**src/rtl/s_mux_arbiter_pkg.sv**
```systemverilog
// s_mux_arbiter_pkg: shared select encodings, FSM states and mod-3 helper
// for the S mux arbiter and its round-robin picker.
package s_mux_arbiter_pkg;
    typedef enum logic {ST_IDLE = 1'b0, ST_OWN = 1'b1} state_e;
    localparam logic [1:0] SEL_D0 = 2'b00;
    localparam logic [1:0] SEL_D1 = 2'b01;
    localparam logic [1:0] SEL_D2 = 2'b10;
    // Next requester index modulo 3; never produces 2'b11.
    function automatic logic [1:0] inc3(input logic [1:0] x);
        return (x == SEL_D2) ? SEL_D0 : x + 2'd1;
    endfunction
endpackage

```
**src/rtl/rr_pick3.sv**
```systemverilog
// rr_pick3: combinational 3-way round-robin picker.
//  req    in  3  request vector
//  ptr    in  2  highest-priority index (0..2)
//  winner out 2  first requester at or after ptr (mod 3); SEL_D0 when none
//  any    out 1  at least one request present
module rr_pick3
    import s_mux_arbiter_pkg::*;
(
    input  logic [2:0] req,
    input  logic [1:0] ptr,
    output logic [1:0] winner,
    output logic       any
);
    logic [3:0] req_x;
    logic [1:0] p1, p2;
    // Pad to 4 bits so any 2-bit index stays in range.
    assign req_x = {1'b0, req};
    assign p1 = inc3(ptr);
    assign p2 = inc3(p1);
    assign any = |req;
    assign winner = req_x[ptr] ? ptr : req_x[p1] ? p1 : req_x[p2] ? p2 : SEL_D0;
endmodule

```
**src/rtl/s_mux_arbiter.sv**
```systemverilog
// s_mux_arbiter: round-robin sequencer for the 3-input S mux with a 1-entry
// valid/ready output register.
//  clk       in   1      rising-edge clock
//  reset_n   in   1      asynchronous active-low reset
//  req       in   3      per-requester data-present request
//  gnt       out  3      one-hot: word of requester i captured this cycle
//  S_Sel     out  2      S mux select (00=d0, 01=d1, 10=d2)
//  S_mux_out in   WIDTH  S mux output, captured on a grant
//  out_valid out  1      out_data holds a word
//  out_ready in   1      downstream accept
//  out_data  out  WIDTH  captured word
//  busy      out  1      an owner currently holds the S path
module s_mux_arbiter
    import s_mux_arbiter_pkg::*;
#(
    parameter int WIDTH     = 64,
    parameter int BURST_LEN = 4
) (
    input  logic             clk,
    input  logic             reset_n,
    input  logic [2:0]       req,
    output logic [2:0]       gnt,
    output logic [1:0]       S_Sel,
    input  logic [WIDTH-1:0] S_mux_out,
    output logic             out_valid,
    input  logic             out_ready,
    output logic [WIDTH-1:0] out_data,
    output logic             busy
);
    localparam int CW = $clog2(BURST_LEN + 1);

    state_e           state_q, state_d;
    logic [1:0]       sel_q, sel_d, ptr_q, ptr_d, win;
    logic [CW-1:0]    cnt_q, cnt_d;
    logic             valid_q, any, space, own_req, xfer, last;
    logic [WIDTH-1:0] data_q;
    logic [3:0]       req_x;

    rr_pick3 u_pick (.req(req), .ptr(ptr_q), .winner(win), .any(any));

    assign req_x   = {1'b0, req};
    assign own_req = req_x[sel_q];
    // Full throughput: a pop and a push may happen in the same cycle.
    assign space   = !valid_q || out_ready;
    assign xfer    = (state_q == ST_OWN) && own_req && space;
    assign last    = cnt_q == CW'(BURST_LEN - 1);

    always_comb begin
        state_d = state_q;
        sel_d   = sel_q;
        ptr_d   = ptr_q;
        cnt_d   = cnt_q;
        gnt     = '0;
        if (state_q == ST_IDLE) begin
            if (any) begin
                sel_d   = win;
                cnt_d   = '0;
                state_d = ST_OWN;
            end
        end else begin
            if (xfer) begin
                gnt   = 3'b001 << sel_q;
                cnt_d = cnt_q + CW'(1);
            end
            // Leave on burst exhaustion or when the owner withdraws.
            if ((xfer && last) || !own_req) begin
                state_d = ST_IDLE;
                ptr_d   = inc3(sel_q);
            end
        end
    end

    always_ff @(posedge clk or negedge reset_n) begin
        if (!reset_n) begin
            state_q <= ST_IDLE;
            sel_q   <= SEL_D0;
            ptr_q   <= SEL_D0;
            cnt_q   <= '0;
            valid_q <= 1'b0;
            data_q  <= '0;
        end else begin
            state_q <= state_d;
            sel_q   <= sel_d;
            ptr_q   <= ptr_d;
            cnt_q   <= cnt_d;
            if (xfer) begin
                valid_q <= 1'b1;
                data_q  <= S_mux_out;
            end else if (out_ready) begin
                valid_q <= 1'b0;
            end
        end
    end

    assign S_Sel     = sel_q;
    assign out_valid = valid_q;
    assign out_data  = data_q;
    assign busy      = state_q == ST_OWN;
endmodule

```
**config.mk**
```make
export PLATFORM = asap7
export DESIGN_NAME = s_mux_arbiter
export DESIGN_NICKNAME = d
export VERILOG_FILES = /design/src/rtl/s_mux_arbiter_pkg.sv /design/src/rtl/rr_pick3.sv /design/src/rtl/s_mux_arbiter.sv
export SDC_FILE = /design/constraint.sdc
export NUM_CORES = 1
export LEC_CHECK = 0
export BUFFER_PORTS_ARGS = -buffer_cell BUFx3_ASAP7_75t_R
export CAP_MARGIN = 20
export CORE_MARGIN = 3
export CORE_UTILIZATION = 54
export CORNER = WC
export CTS_CLUSTER_DIAMETER = 15
export DETAILED_ROUTE_END_ITERATION = 10
export HOLD_SLACK_MARGIN = 2.0
export PLACE_DENSITY_LB_ADDON = 0.15
export RECOVER_POWER = 50
export SETUP_SLACK_MARGIN = 15.0
export SYNTH_ARGS = -nofsm -noshare
export SYNTH_HDL_FRONTEND = slang
export SYNTH_SLANG_ARGS = --single-unit
```
**constraint.sdc**
```tcl
# times in ps, capacitances in fF
create_clock -name clk -period 580 [get_ports clk]
set_input_delay 0 -clock clk [delete_from_list [all_inputs] [get_ports clk]]
set_output_delay 0 -clock clk [all_outputs]
set_load 10 [all_outputs]
```
==> results, run 1 <==
- Setup repair after global routing left no endpoint under its margin.
- For this design the total switching power over the nets is 0.4451 mW.
- Setup slack on the worst reg-to-reg path comes out at 83 ps.
- The clock drives 73 sinks.
- The startpoint identified for the worst hold timing path is req[2].
- The critical path class is register to output pin.
- The area of the multi-input gates is 15.43 sq um.
- The setup violation total in the final timing report is 0.
- The antenna diode instance count is 0.
- In the final timing run, aggregate negative setup slack is 0 ps.
- The tightest hold margin is 17.18 ps.
- The floorplan row count is 34.
- The ratio of cells with drive above 1 in the final layout is 0.5882.
- The worst-path maximum fanout is 35.
- The synthesized area per cell is 0.1411 sq um.
- In the global route stage, overall resource usage came out at 0.07962.
- The final hold violation count is 0.
- The synthesis-to-finish area growth is 68.12%.
- The total iterations of the first detailed-routing run is 4.
- Of the total power, the share spent switching nets is 0.5086.
- The instance count of the mapped netlist is 340.
- The starting utilization of the core area is 0.5563.
- Wire segments on M3 add up to 1101 um in the final route.
- Leaving out fill and tap cells, the most frequent cell in the layout is BUFx2.
- For this design the top-level I/O count stands at 141.
- The clock slew seen by the registers of the worst setup and hold paths is 57 ps.
- The via count of the first global-routing pass is 4,293.
- For this design the static power due to leakage is 931.9 nW.
- Of the available clock period, the critical path in the final layout requires 0.9400.
- The number of pins exceeding their max-slew limit in the final report is 51.
- In this run the deepest clock path goes through 2 buffers.
- The filler cell count is 250.
- Leaving out fill and tap cells, the most frequent cells in the layout are BUFx2 (256), BUFx3 (106), INVx1 (78), DFFASRHQNx1 (73), TIEHIx1 (73).
- Clock tree synthesis selected as its root buffer the cell BUFx2.
- The type of element capturing the critical path is an output pin.
- Of the total power, the clock network draws 0.086.
- The endpoint with the worst hold slack is S_Sel[0].
- After the last flow step, the layout net total stands at 830.
- The internal portion of the total power is 0.4291 mW.
- The final reports fail on slew limit.
- The design area is 80.67 sq um.
- The worst hold path was traced through 6 stages.
- The count of nets left with antenna violations after detail routing is 0.
- IR analysis of the VDD net gives a maximum drop of 4.334 mV.
- The clock tree from TritonCTS is built.
- The shortest period the worst path allows is 545.2 ps.
- STA classifies the critical path startpoint as a register.
- The post-route M2 wirelength is 536 um.
- After detailed routing, the total wire length is 2166 um.
- In this run the tool buffered the top-level ports with 140 buffer cells.
- The final clock skew is 8.624 ps.
- The number of H-tree branching levels is 3.
- The routed wire length on M4 is 367 um.
- The Yosys warning count is 1.
- Dividing the detail-routed wire length by the instance count gives 2.600 um.
- The global-route wire length before repair is 2391 um.
- In this run the cell area measured after placement is 64.28 sq um.
- The clock reaches the later pin of the worst-skew pair after 99 ps.
- The ratio of routed vias to standard cells is 6.462.
- The DRC violation count after routing is 0.
- Clock tree synthesis inserted a total of 9 buffers.
- The horizontal die dimension is 15.43 um.
- The critical path startpoint is S_Sel[0].
- For the pin with the worst max-slew slack, the measured transition is 345.1 ps.
- Based on the critical path, the design can be clocked at up to 1834 MHz.
- The total area inside the core boundary comes to 86.26 sq um.
- The required time of the worst setup path is 580 ps.
- The combinational power share is 0.658.
- After the flow finishes, the layout carries non-filler instances totaling 833.
- The share of power burned in registers is 0.256.
- Once detailed placement completed, the half-perimeter wirelength came to 1028 um.
- Data on the critical path arrives at its endpoint at 545 ps.
- Measured along the y axis, the die boundary spans 15.43 um.
- The areal power density over the cells is 10,850 nW/um^2.
- The number of cells on the worst reg-to-reg path is 7.
- The class of the tightest hold or removal check is input port to register.
- The mapped netlist covers 47.98 sq um.
- In this run the critical register-to-register path is captured at out_data[3].
- At the placement stage, the worst setup path has a slack of 119.8 ps.
- The max-cap violation count is 0.
- The register cell area after layout is 27.67 sq um.
- The number of synthesized register bits is 73.
- After global routing the overflow that remains totals 0.
- Setup slack closes at 34.79 ps.
- The startpoint identified for the worst register-to-register timing path is S_Sel[0].
- Entering global routing, the biggest net connects 67 pins.
- The post-CTS setup-driven buffer insertion count is 0.
- The die area is 238.0 sq um.
- The flow ran to the end, but the final reports show violations.
- In this run, placement finished with an instance count of 607.
- The number of library cell types mapped by synthesis is 20.
- The worst pin sits at a relative slew slack of -0.07858.
- The routed layout has 5,383 vias.
- The share of the yosys chip area belonging to registers is 0.5767.
- The congestion estimate from routability-driven global placement came to 0.5415.
- For this block, the initial DRC count from the detailed router was 135.
-- routing by layer --
layer / share of wire / global-route usage / vias up
M3: 0.51 / 0.1643 / 744
M5: 0.071 / 0.04827 / 4
M7: 0.0028 / 0 / -
M2: 0.25 / 0.1304 / 2697
M1: - / - / 1798
M4: 0.17 / 0.04753 / 136
M6: 0 / 0 / 4
-- registers in the layout, indices dropped and copies added (netlist names) --
| signal | count |
|---|---|
| busy | 1 |
| out_data | 64 |
| ptr_q | 2 |
| out_valid | 1 |
| cnt_q | 3 |
| S_Sel | 2 |
-- metrics by stage --
| stage | total power [mW] | utilization |
|---|---|---|
| 6_report | 0.8751 | 0.9353 |
| 3_3_place_gp | 0.7343 | 0.7453 |
| 3_5_place_dp | 0.7384 | 0.7453 |
| 5_1_grt | 0.8936 | 0.9353 |
| 2_1_floorplan | 0.6284 | - |
| 4_1_cts | 0.8359 | 0.8722 |
-- critical path, stage by stage, from the launching register on --
cell         delay [ps]
DFFASRHQNx1         138
AOI21x1              31
OR3x1                57
AOI21x1              28
BUFx3                79
AND3x1               53
BUFx3                48
-- cells in the mapped netlist --
master,number,area [sq um]
MAJx2,1,0.1312
BUFx3,14,1.225
DFFASRHQNx1,73,27.67
NAND2x1,1,0.08748
AO21x2,1,0.1021
AND2x2,67,5.861
AO21x1,70,6.124
OA21x2,3,0.3062
OAI22x1,1,0.1458
INVx1,78,3.412
AOI21x1,3,0.3499
OR2x2,3,0.2624
AND3x1,6,0.5249
NOR2x1,3,0.2624
OA211x2,4,0.4666
OR3x1,5,0.4374
TIEHIx1,1,0.04374
BUFx2,3,0.2187
OAI21x1,2,0.2333
AO32x1,1,0.1166
-- power by group through the flow --
stage	Clock (mW)	Sequential, mW	Combinational (mW)
6_report	0.0755	0.224	0.576
3_3_place_gp	0	0.221	0.513
4_1_cts	0.0721	0.219	0.545
2_1_floorplan	0	0.215	0.414
3_5_place_dp	0	0.222	0.516
5_1_grt	0.0777	0.226	0.590
-- cells by family after synthesis --
family                     count (synthesis)  synth area share
AOI/OAI and AO/OA                         85            0.1635
adders and majority gates                  1          0.002735
buffers and inverters                     95            0.1012
DFF                                       73            0.5767
other                                      1         0.0009116
and+or+nand+nor                           85            0.1550
-- worst max-delay path by stage --
stage                     slack, ps  cells after the start           end
after floorplan                 190                      6      ptr_q[0]
after global placement          128                      6  out_data[15]
after detailed placement        120                      6      cnt_q[2]
after CTS                        24                      6        gnt[2]
after global routing             25                      6        gnt[2]
final                            35                      6        gnt[2]
-- final cells by class --
cell class	count	area share
inverters	78	0.04229
clock inverters	3	0.003072
well taps	68	0.02458
flip-flops and latches	73	0.3430
multi-input cells	171	0.1912
tie cells	73	0.03958
clock buffers	13	0.01627
repair buffers	354	0.3400
-- timing repair --
item / CTS / global route
hold endpoints to repair: 123 / 31
endpoints found under the setup margin: 0 / 3
hold buffers: 126 / 84
No activity file was read; power rests on OpenSTA's default activity.
==> run 2: changes to the inputs <==
Settings changed: SYNTH_HIERARCHICAL set to 1, SYNTH_MINIMUM_KEEP_SIZE set to 0.
==> run 2 against run 1 <==
  * The flow still finishes with violations (slew limit)
  * Clock-buffer cell count rose by 1
  * Final area fell by 0.14%
  * Utilization rose by 3.3 points
  * Via count barely moved
  * Area after synthesis fell by 0.15%
  * Global-route usage rose by 0.28 points
  * Clock power fell by 6.4%
  * Combinational power rose by 3.6%
  * Setup slack improved by 33 ps
  * Die area barely moved
  * Largest cell class unchanged
  * Largest power group unchanged
==> results, run 2 <==
- The M2 track demand over resource is 0.1421 (+0.01170).
- The net count of the finished layout came to 827 (-0.36%).
- The final hold violation count is 0 (unchanged).
- The post-route M2 wirelength is 532 um (-0.75%).
- The number of library cell types mapped by synthesis is 25 (+25%).
- The final clock skew came to 12.70 ps (+4.079 ps).
- The number of DRC markers in iteration 0 is 148 (+9.6%).
- The routed wire length on M4 is 387 um (+5.4%).
- The tree is rooted in a BUFx2.
- The static leakage power is 913.8 nW (-1.9%).
- The horizontal die dimension is 15.42 um (about the same).
- The ratio of cells with drive above 1 in the final layout came to 0.5834 (-0.004792).
- The flip-flop cell with the highest count after synthesis is DFFASRHQNx1.
- The class of the tightest hold or removal check is input port to register.
- The area of the placeable core was 83.24 sq um (-3.5%).
- The count of placed standard cells including taps is 602 (-0.82%).
- The setup violation total in the final timing report is 0 (unchanged).
- The share of flip-flops with an asynchronous set or reset after synthesis is 1.000 (unchanged).
- The die extent in y is 15.42 um (about the same).
- The ratio of routed vias to standard cells is 6.510 (+0.74%).
- The synthesis-to-finish area growth is 68.14% (about the same).
- The count of nets left with antenna violations after detail routing is 0 (unchanged).
- The signal arrival time at the worst endpoint is 585 ps (+40 ps).
- The wire length per cell after detailed routing was 2.688 um (+3.4%).
- The total power after layout came to 0.8944 mW (+2.2%).
- The starting utilization of the core area is 0.5756 (+0.01929).
- The number of H-tree branching levels is 3 (unchanged).
- The share of the yosys chip area belonging to registers was 0.5776 (+0.0008775).
- Setup repair after global routing left no endpoint under its margin.
- The number of pins exceeding their max-slew limit in the final report was 51 (unchanged).
- The cell area after placement is 64.40 sq um (+0.18%).
- The die area was 237.7 sq um (about the same).
- The required time of the worst setup path is 652 ps (+72 ps).
- The layer flagged by global routing as most heavily used is M3.
- The clock latency at the later pin of the worst-skew pair was 103 ps (+4 ps).
- The checks that failed: slew limit.
- The floorplan row count is 33 (-2.9%).
- The largest net degree at the start of global routing is 51 (-24%).
- The largest area contributor in the netlist is DFFASRHQNx1.
- The highest ir drop seen on vdd is 4.579 mV (+5.7%).
- The clock slew seen by the registers of the worst setup and hold paths came to 57 ps (about the same).
- The Yosys warning count came to 33 (+32).
- The critical path is of the register to register type.
- The total number of vias came to 5,384 (+0.019%).
- The areal power density over the cells came to 11,100 nW/um^2 (+2.3%).
- The flow ran to the end, but the final reports show violations.
- The DRC violation count after routing is 0 (unchanged).
- The slew of the pin with the lowest slew margin is 356.4 ps (+11.30 ps).
- The quantity of I/O buffers inserted on ports is 140 (unchanged).
- The post-synthesis instance area is 47.91 sq um (-0.15%).
- The commonest cells after synthesis are INVx1 (75), DFFASRHQNx1 (73), AO21x1 (68), AND2x2 (64).
- The clock tree from TritonCTS is built.
- The M3 usage is 0.1668 (+0.002494).
- The filler cell count is 144 (-42%).
- The maximum buffer depth of the clock tree is 2 (unchanged).
- The M4 routing resource usage after global routing is 0.05253 (+0.005003).
- The worst relative slew slack was -0.1139 (-0.03532).
- The number of flip-flops in the largest register is 64 (unchanged).
- The library cell used most frequently in the layout, excluding fill and tap cells, is BUFx2.
- The final period utilization is 0.8834 (-0.05657).
- The tightest hold margin is 3.274 ps (-13.91 ps).
- The max-cap violation count is 0 (unchanged).
- The worst setup path is launched from a register.
- The number of buffers created by CTS was 9 (unchanged).
- The number of clock sinks came to 73 (unchanged).
- The number of synthesized register bits is 73 (unchanged).
- The total detailed-routing wirelength was 2223 um (+2.6%).
- The half-perimeter wire length of the detailed placement result was 1074 um (+4.4%).
- The antenna diode instance count came to 0 (unchanged).
- The via count of the first global-routing pass is 4,410 (+2.7%).
- The fraction of synthesized cell area taken by the top area cell type was 0.5776 (+0.0008775).
- The total iterations of the first detailed-routing run is 4 (unchanged).
- The final cell count without fillers came to 827 (-0.72%).
- The total M3 wirelength after detailed routing is 1129 um (+2.5%).
- The residual overflow from global routing was 0 (unchanged).
- The fmax is 1952 MHz (+6.4%).
- The instance count of the mapped netlist is 335 (-1.5%).
- The type of element capturing the critical path is a register.
- The total global routing track utilization came to 0.08242 (+0.002807).
- The final-layout setup total negative slack is 0 ps (unchanged).
- The top cell types in the final layout, fill and taps aside, are BUFx2 (260), BUFx3 (105), INVx1 (75), DFFASRHQNx1 (73), TIEHIx1 (73).
- By area the synthesized netlist is led by DFFASRHQNx1 (58%), AO21x1 (12%), AND2x2 (12%), INVx1 (6.8%), AND3x1 (1.8%).
- The design area is 80.55 sq um (-0.14%).
- The synthesized area per cell came to 0.1430 sq um (+1.3%).
- The worst-path maximum fanout was 43 (+23%).
- The last weighted congestion value of the routability-driven placer came to 0.5458 (+0.79%).
- The cell with the most instances after synthesis is INVx1.
- The shortest period the worst path allows is 512.4 ps (-32.81 ps).
- The global-route wire length before repair came to 2489 um (+4.1%).
- The I/O pin count is 141 (unchanged).
[run 2: cell count changes after synthesis, sizes merged, moves of 2 or more]
cell,before,now
OA211,4,1
NAND2,1,4
AND3,6,10
INV,78,76
AO21,71,68
AND2,67,64
AOI21,3,1
[run 2: final timing paths]
check	startpoint	slack (ps)	endpoint	cells after the start
max	S_Sel[0]	68	out_data[10]	7
min	out_ready	3	out_valid	6
max reg2reg	S_Sel[0]	68	out_data[10]	7
min reg2reg	out_data[18]	104	out_data[18]	2
max in group asynchronous	reset_n	398	out_data[27]	6
min in group asynchronous	reset_n	36	out_data[44]	6
[run 2: power by group]
part           internal (mW)  switching, mW
clock                 0.0283         0.0424
sequential             0.198         0.0282
combinational          0.210          0.387
[run 2: through the flow]
stage          utilization  worst slack (ps)
2_1_floorplan            -             184.5
3_3_place_gp        0.7737             133.5
3_5_place_dp        0.7737             123.6
4_1_cts             0.9010             105.4
5_1_grt             0.9678             68.73
6_report            0.9678             67.60
[run 2: routing by layer]
layer	up-vias	part of all wire
M6	2	0
M3	775	0.51
M4	131	0.17
M7	-	0.00045
M1	1788	-
M2	2686	0.24
M5	2	0.077
[run 2: critical path, stage by stage, from the launching register on]
cell	delay (ps)
DFFASRHQNx1	135
AOI21x1	39
OR3x1	68
NOR2x2	51
BUFx6f	61
AND2x2	52
BUFx2	29
AO21x1	25
[run 2: what timing repair did]
item	in CTS	in global routing
endpoints found under the hold margin	122	32
endpoints found under the setup margin	0	0
setup buffers	0	0
hold buffers	125	85
[run 2: layout make-up]
| class | instances | area (sq um) | area share |
|---|---|---|---|
| repair buffers | 355 | 27.56 | 0.3421 |
| well taps | 66 | 1.925 | 0.02389 |
| flip-flops and latches | 73 | 27.67 | 0.3435 |
| tie cells | 73 | 3.193 | 0.03964 |
| clock inverters | 1 | 0.1021 | 0.001267 |
| multi-input cells | 169 | 15.48 | 0.1922 |
| inverters | 76 | 3.339 | 0.04145 |
| clock buffers | 14 | 1.283 | 0.01593 |
[run 2: kinds of logic after synthesis]
kind of cell | share of synthesized area
AND/OR/NAND/NOR | 0.1640
flip-flops | 0.5776
other | 0.0009130
AO/OA/AOI/OAI | 0.1558
XOR/XNOR | 0.003348
buffers and inverters | 0.09830
==> run 3: changes to the inputs <==
--- a/config.mk
+++ b/config.mk
@@ -15,2 +15,3 @@
 export HOLD_SLACK_MARGIN = 2.0
+export MAX_ROUTING_LAYER = M5
 export PLACE_DENSITY_LB_ADDON = 0.15
==> constraint.sdc (replaced) <==
# times in ps, capacitances in fF
create_clock -name clk -period 580 [get_ports clk]
set_input_delay 29 -clock clk [delete_from_list [all_inputs] [get_ports clk]]
set_output_delay 29 -clock clk [all_outputs]
set_load 10 [all_outputs]
==> run 3 against run 2 <==
  * Clock-buffer cell count down 2
  * Via count fell by 14%
  * The flow still finishes with violations (slew limit)
  * Largest power group unchanged
  * Register-to-register slack better by 14 ps
  * Routed wire length down 20%
==> results, run 3 (synthesis gave the netlist of run 2 again) <==
- The number of flip-flops in the largest register is 64 (unchanged).
- Tracing the worst setup path back leads to its startpoint at S_Sel[0].
- The wire length per cell after detailed routing was 2.364 um (-12%).
- The ratio of cells with drive above 1 in the final layout was 0.5344 (-0.04904).
- The final-layout setup total negative slack is 0 ps (unchanged).
- The total number of vias was 4,615 (-14%).
- The clock latency at the later pin of the worst-skew pair is 96 ps (-7 ps).
- The setup violation total in the final timing report is 0 (unchanged).
- TritonCTS built the clock tree.
- The last weighted congestion value of the routability-driven placer was 0.5779 (+5.9%).
- The final period utilization is 0.9026 (+0.01911).
- The horizontal die dimension is 15.42 um (unchanged).
- The final reports fail on slew limit.
- The library cells used most frequently in the layout, excluding fill and tap cells, are BUFx2 (177), BUFx3 (107), INVx1 (76), DFFASRHQNx1 (73), TIEHIx1 (73).
- Setup repair after global routing left no endpoint under its margin.
- The area of the placeable core is 83.24 sq um (unchanged).
- The kind of cell with the highest combined delay on the critical path is simple AND/OR/NAND/NOR gates.
- The share of power burned in registers is 0.267 (+0.014).
- The filler cell count came to 300 (+110%).
- The fmax is 1910 MHz (-2.1%).
- The buffering stage count on the worst path with inverters included is 1 (-1).
- The shortest period the worst path allows is 523.5 ps (+11.08 ps).
- The final hold violation count is 0 (unchanged).
- The number of cells on the worst hold path came to 4 (-2).
- The total global routing track utilization is 0.09690 (+0.01448).
- The tightest hold margin is 5.934 ps (+2.660 ps).
- Walking the worst path, the cells encountered are AOI21x1, OR3x1, NOR2x2, AND3x1, BUFx3.
- The kind of launch point of the worst setup path is a register.
- The worst relative slew slack was -0.1001 (+0.01381).
- The fraction of the core area covered by cells at the end of the flow is 0.8988 (-0.06901).
- The starting utilization of the core area came to 0.5756 (unchanged).
- The CTS root buffer is BUFx2.
- The total power after layout is 0.8350 mW (-6.6%).
- The number of pins exceeding their max-slew limit in the final report is 53 (+3.9%).
- The number of H-tree branching levels is 3 (unchanged).
- The max-cap violation count is 0 (unchanged).
- The synthesis-to-finish area growth is 56.15%.
- The highest ir drop seen on vdd is 4.985 mV (+8.9%).
- The total detailed-routing wirelength was 1771 um (-20%).
- The post-CTS setup-driven buffer insertion count is 0 (unchanged).
- The global-route wire length before repair is 2254 um (-9.4%).
- The min-delay analysis places its worst path in the category input port to register.
- The slew of the pin with the lowest slew margin was 352.0 ps (-4.421 ps).
- The areal power density over the cells is 11,160 nW/um^2 (+0.53%).
- The worst reg-to-reg setup slack was 82 ps (+14 ps).
- The antenna diode instance count was 0 (unchanged).
- The critical path in this run is classified as register to output pin.
- The source of the worst register-to-register timing path is S_Sel[0].
- The number of clock sinks is 73 (unchanged).
- The number of buffers created by CTS is 9 (unchanged).
- The DRC violation count after routing is 0 (unchanged).
- The number of DRC markers in iteration 0 is 112 (-24%).
- The worst-path maximum fanout is 19 (-56%).
- The count of nets left with antenna violations after detail routing is 0 (unchanged).
- The hold-fix buffer count after cts is 102 (-18%).
- The peak per-stage delay on the critical path is 130 ps (-5 ps).
- The clock slew seen by the registers of the worst setup and hold paths is 57 ps (about the same).
- The via count of the first global-routing pass is 4,121 (-6.6%).
- The static leakage power is 786.9 nW (-14%).
- The slowest stage of the critical path belongs to the cell DFFASRHQNx1.
- The largest net degree at the start of global routing is 54 (+5.9%).
- The I/O pin count is 141 (unchanged).
- The total iterations of the first detailed-routing run came to 4 (unchanged).
- The fraction of power spent switching nets was 0.5150 (+0.003874).
- The internal power is 0.4042 mW (-7.4%).
- The library cell used most frequently in the layout, excluding fill and tap cells, is BUFx2.
- The share of total power in the clock network is 0.082 (+0.003).
- The ratio of routed vias to standard cells came to 6.162 (-5.4%).
- The required time of the worst setup path is 551 ps (-101 ps).
- The signal arrival time at the worst endpoint is 494 ps (-90 ps).
- The die area is 237.7 sq um (unchanged).
- The start point of the worst min-delay path is S_mux_out[54].
- The floorplan row count is 33 (unchanged).
- The combinational power share is 0.651 (-0.017).
- The worst register-to-register path ends at cnt_q[0].
- The flow ran to the end, but the final reports show violations.
- The die extent in y is 15.42 um (unchanged).
- The maximum buffer depth of the clock tree is 2 (unchanged).
- The quantity of I/O buffers inserted on ports is 140 (unchanged).
- The half-perimeter wire length of the detailed placement result is 1073 um (about the same).
- The net count of the finished layout is 748 (-9.6%).
- The path depth of the worst reg2reg path came to 6 (-1).
- The residual overflow from global routing came to 0 (unchanged).
- The worst setup path is captured at an output pin.
- The switching component of the power came to 0.4300 mW (-5.9%).
- For hold timing, the worst endpoint is out_data[54].
- The final clock skew is 9.102 ps (-3.601 ps).
==> run 3: layout make-up <==
type                       count  area (sq um)  share of cell area
multi-input combinational    169         15.48              0.2070
inverter                      76         3.324             0.04444
clock inverter                 4        0.3062            0.004093
sequential                    73         27.67              0.3699
clock buffer                  12         1.108             0.01481
timing repair buffer         276         21.80              0.2914
tie                           73         3.193             0.04268
tap                           66         1.925             0.02573
==> run 3: power by group through the flow <==
| stage | Sequential [mW] | Clock [mW] | Combinational (mW) |
|---|---|---|---|
| finish | 0.223 | 0.0681 | 0.544 |
| global route | 0.226 | 0.0715 | 0.560 |
| CTS | 0.220 | 0.0665 | 0.544 |
| detailed placement | 0.224 | 0 | 0.533 |
| global placement | 0.223 | 0 | 0.528 |
| floorplan | 0.219 | 0 | 0.423 |
==> run 3: worst max path at each step <==
stage / to / slack (ps) / depth (start not counted)
floorplan: gnt[0] / 166 / 5
global placement: cnt_q[0] / 107 / 6
detailed placement: cnt_q[0] / 97 / 6
CTS: gnt[0] / 59 / 5
global route: gnt[0] / 34 / 5
finish: gnt[0] / 57 / 5
==> run 3: through the flow <==
stage / std cells / worst slack [ps] / area [sq um]
final: 749 / 56.52 / 74.81
after global routing: 749 / 33.84 / 74.81
after CTS: 719 / 58.96 / 73.25
after detailed placement: 601 / 97.37 / 64.30
after global placement: 601 / 107.0 / 64.30
after floorplan: 407 / 166.2 / 51.06
==> run 3: metal layers <==
metal / vias up / track usage / wire length [um]
M7: - / - / 0
M2: 2379 / 0.1377 / 490
M1: 1631 / - / -
M6: 0 / - / 0
M3: 512 / 0.1529 / 894
M5: 0 / 0.03446 / 106
M4: 93 / 0.03879 / 279
==> run 3: worst reg2reg max path, delay by kind of cell, from the launching register on <==
family | cells | stage delay, ps
xor gates and xnor gates | 1 | 68
buffers and inverters | 1 | 86
AOI/OAI and AO/OA | 2 | 55
and+or+nand+nor | 2 | 127
DFF | 1 | 130
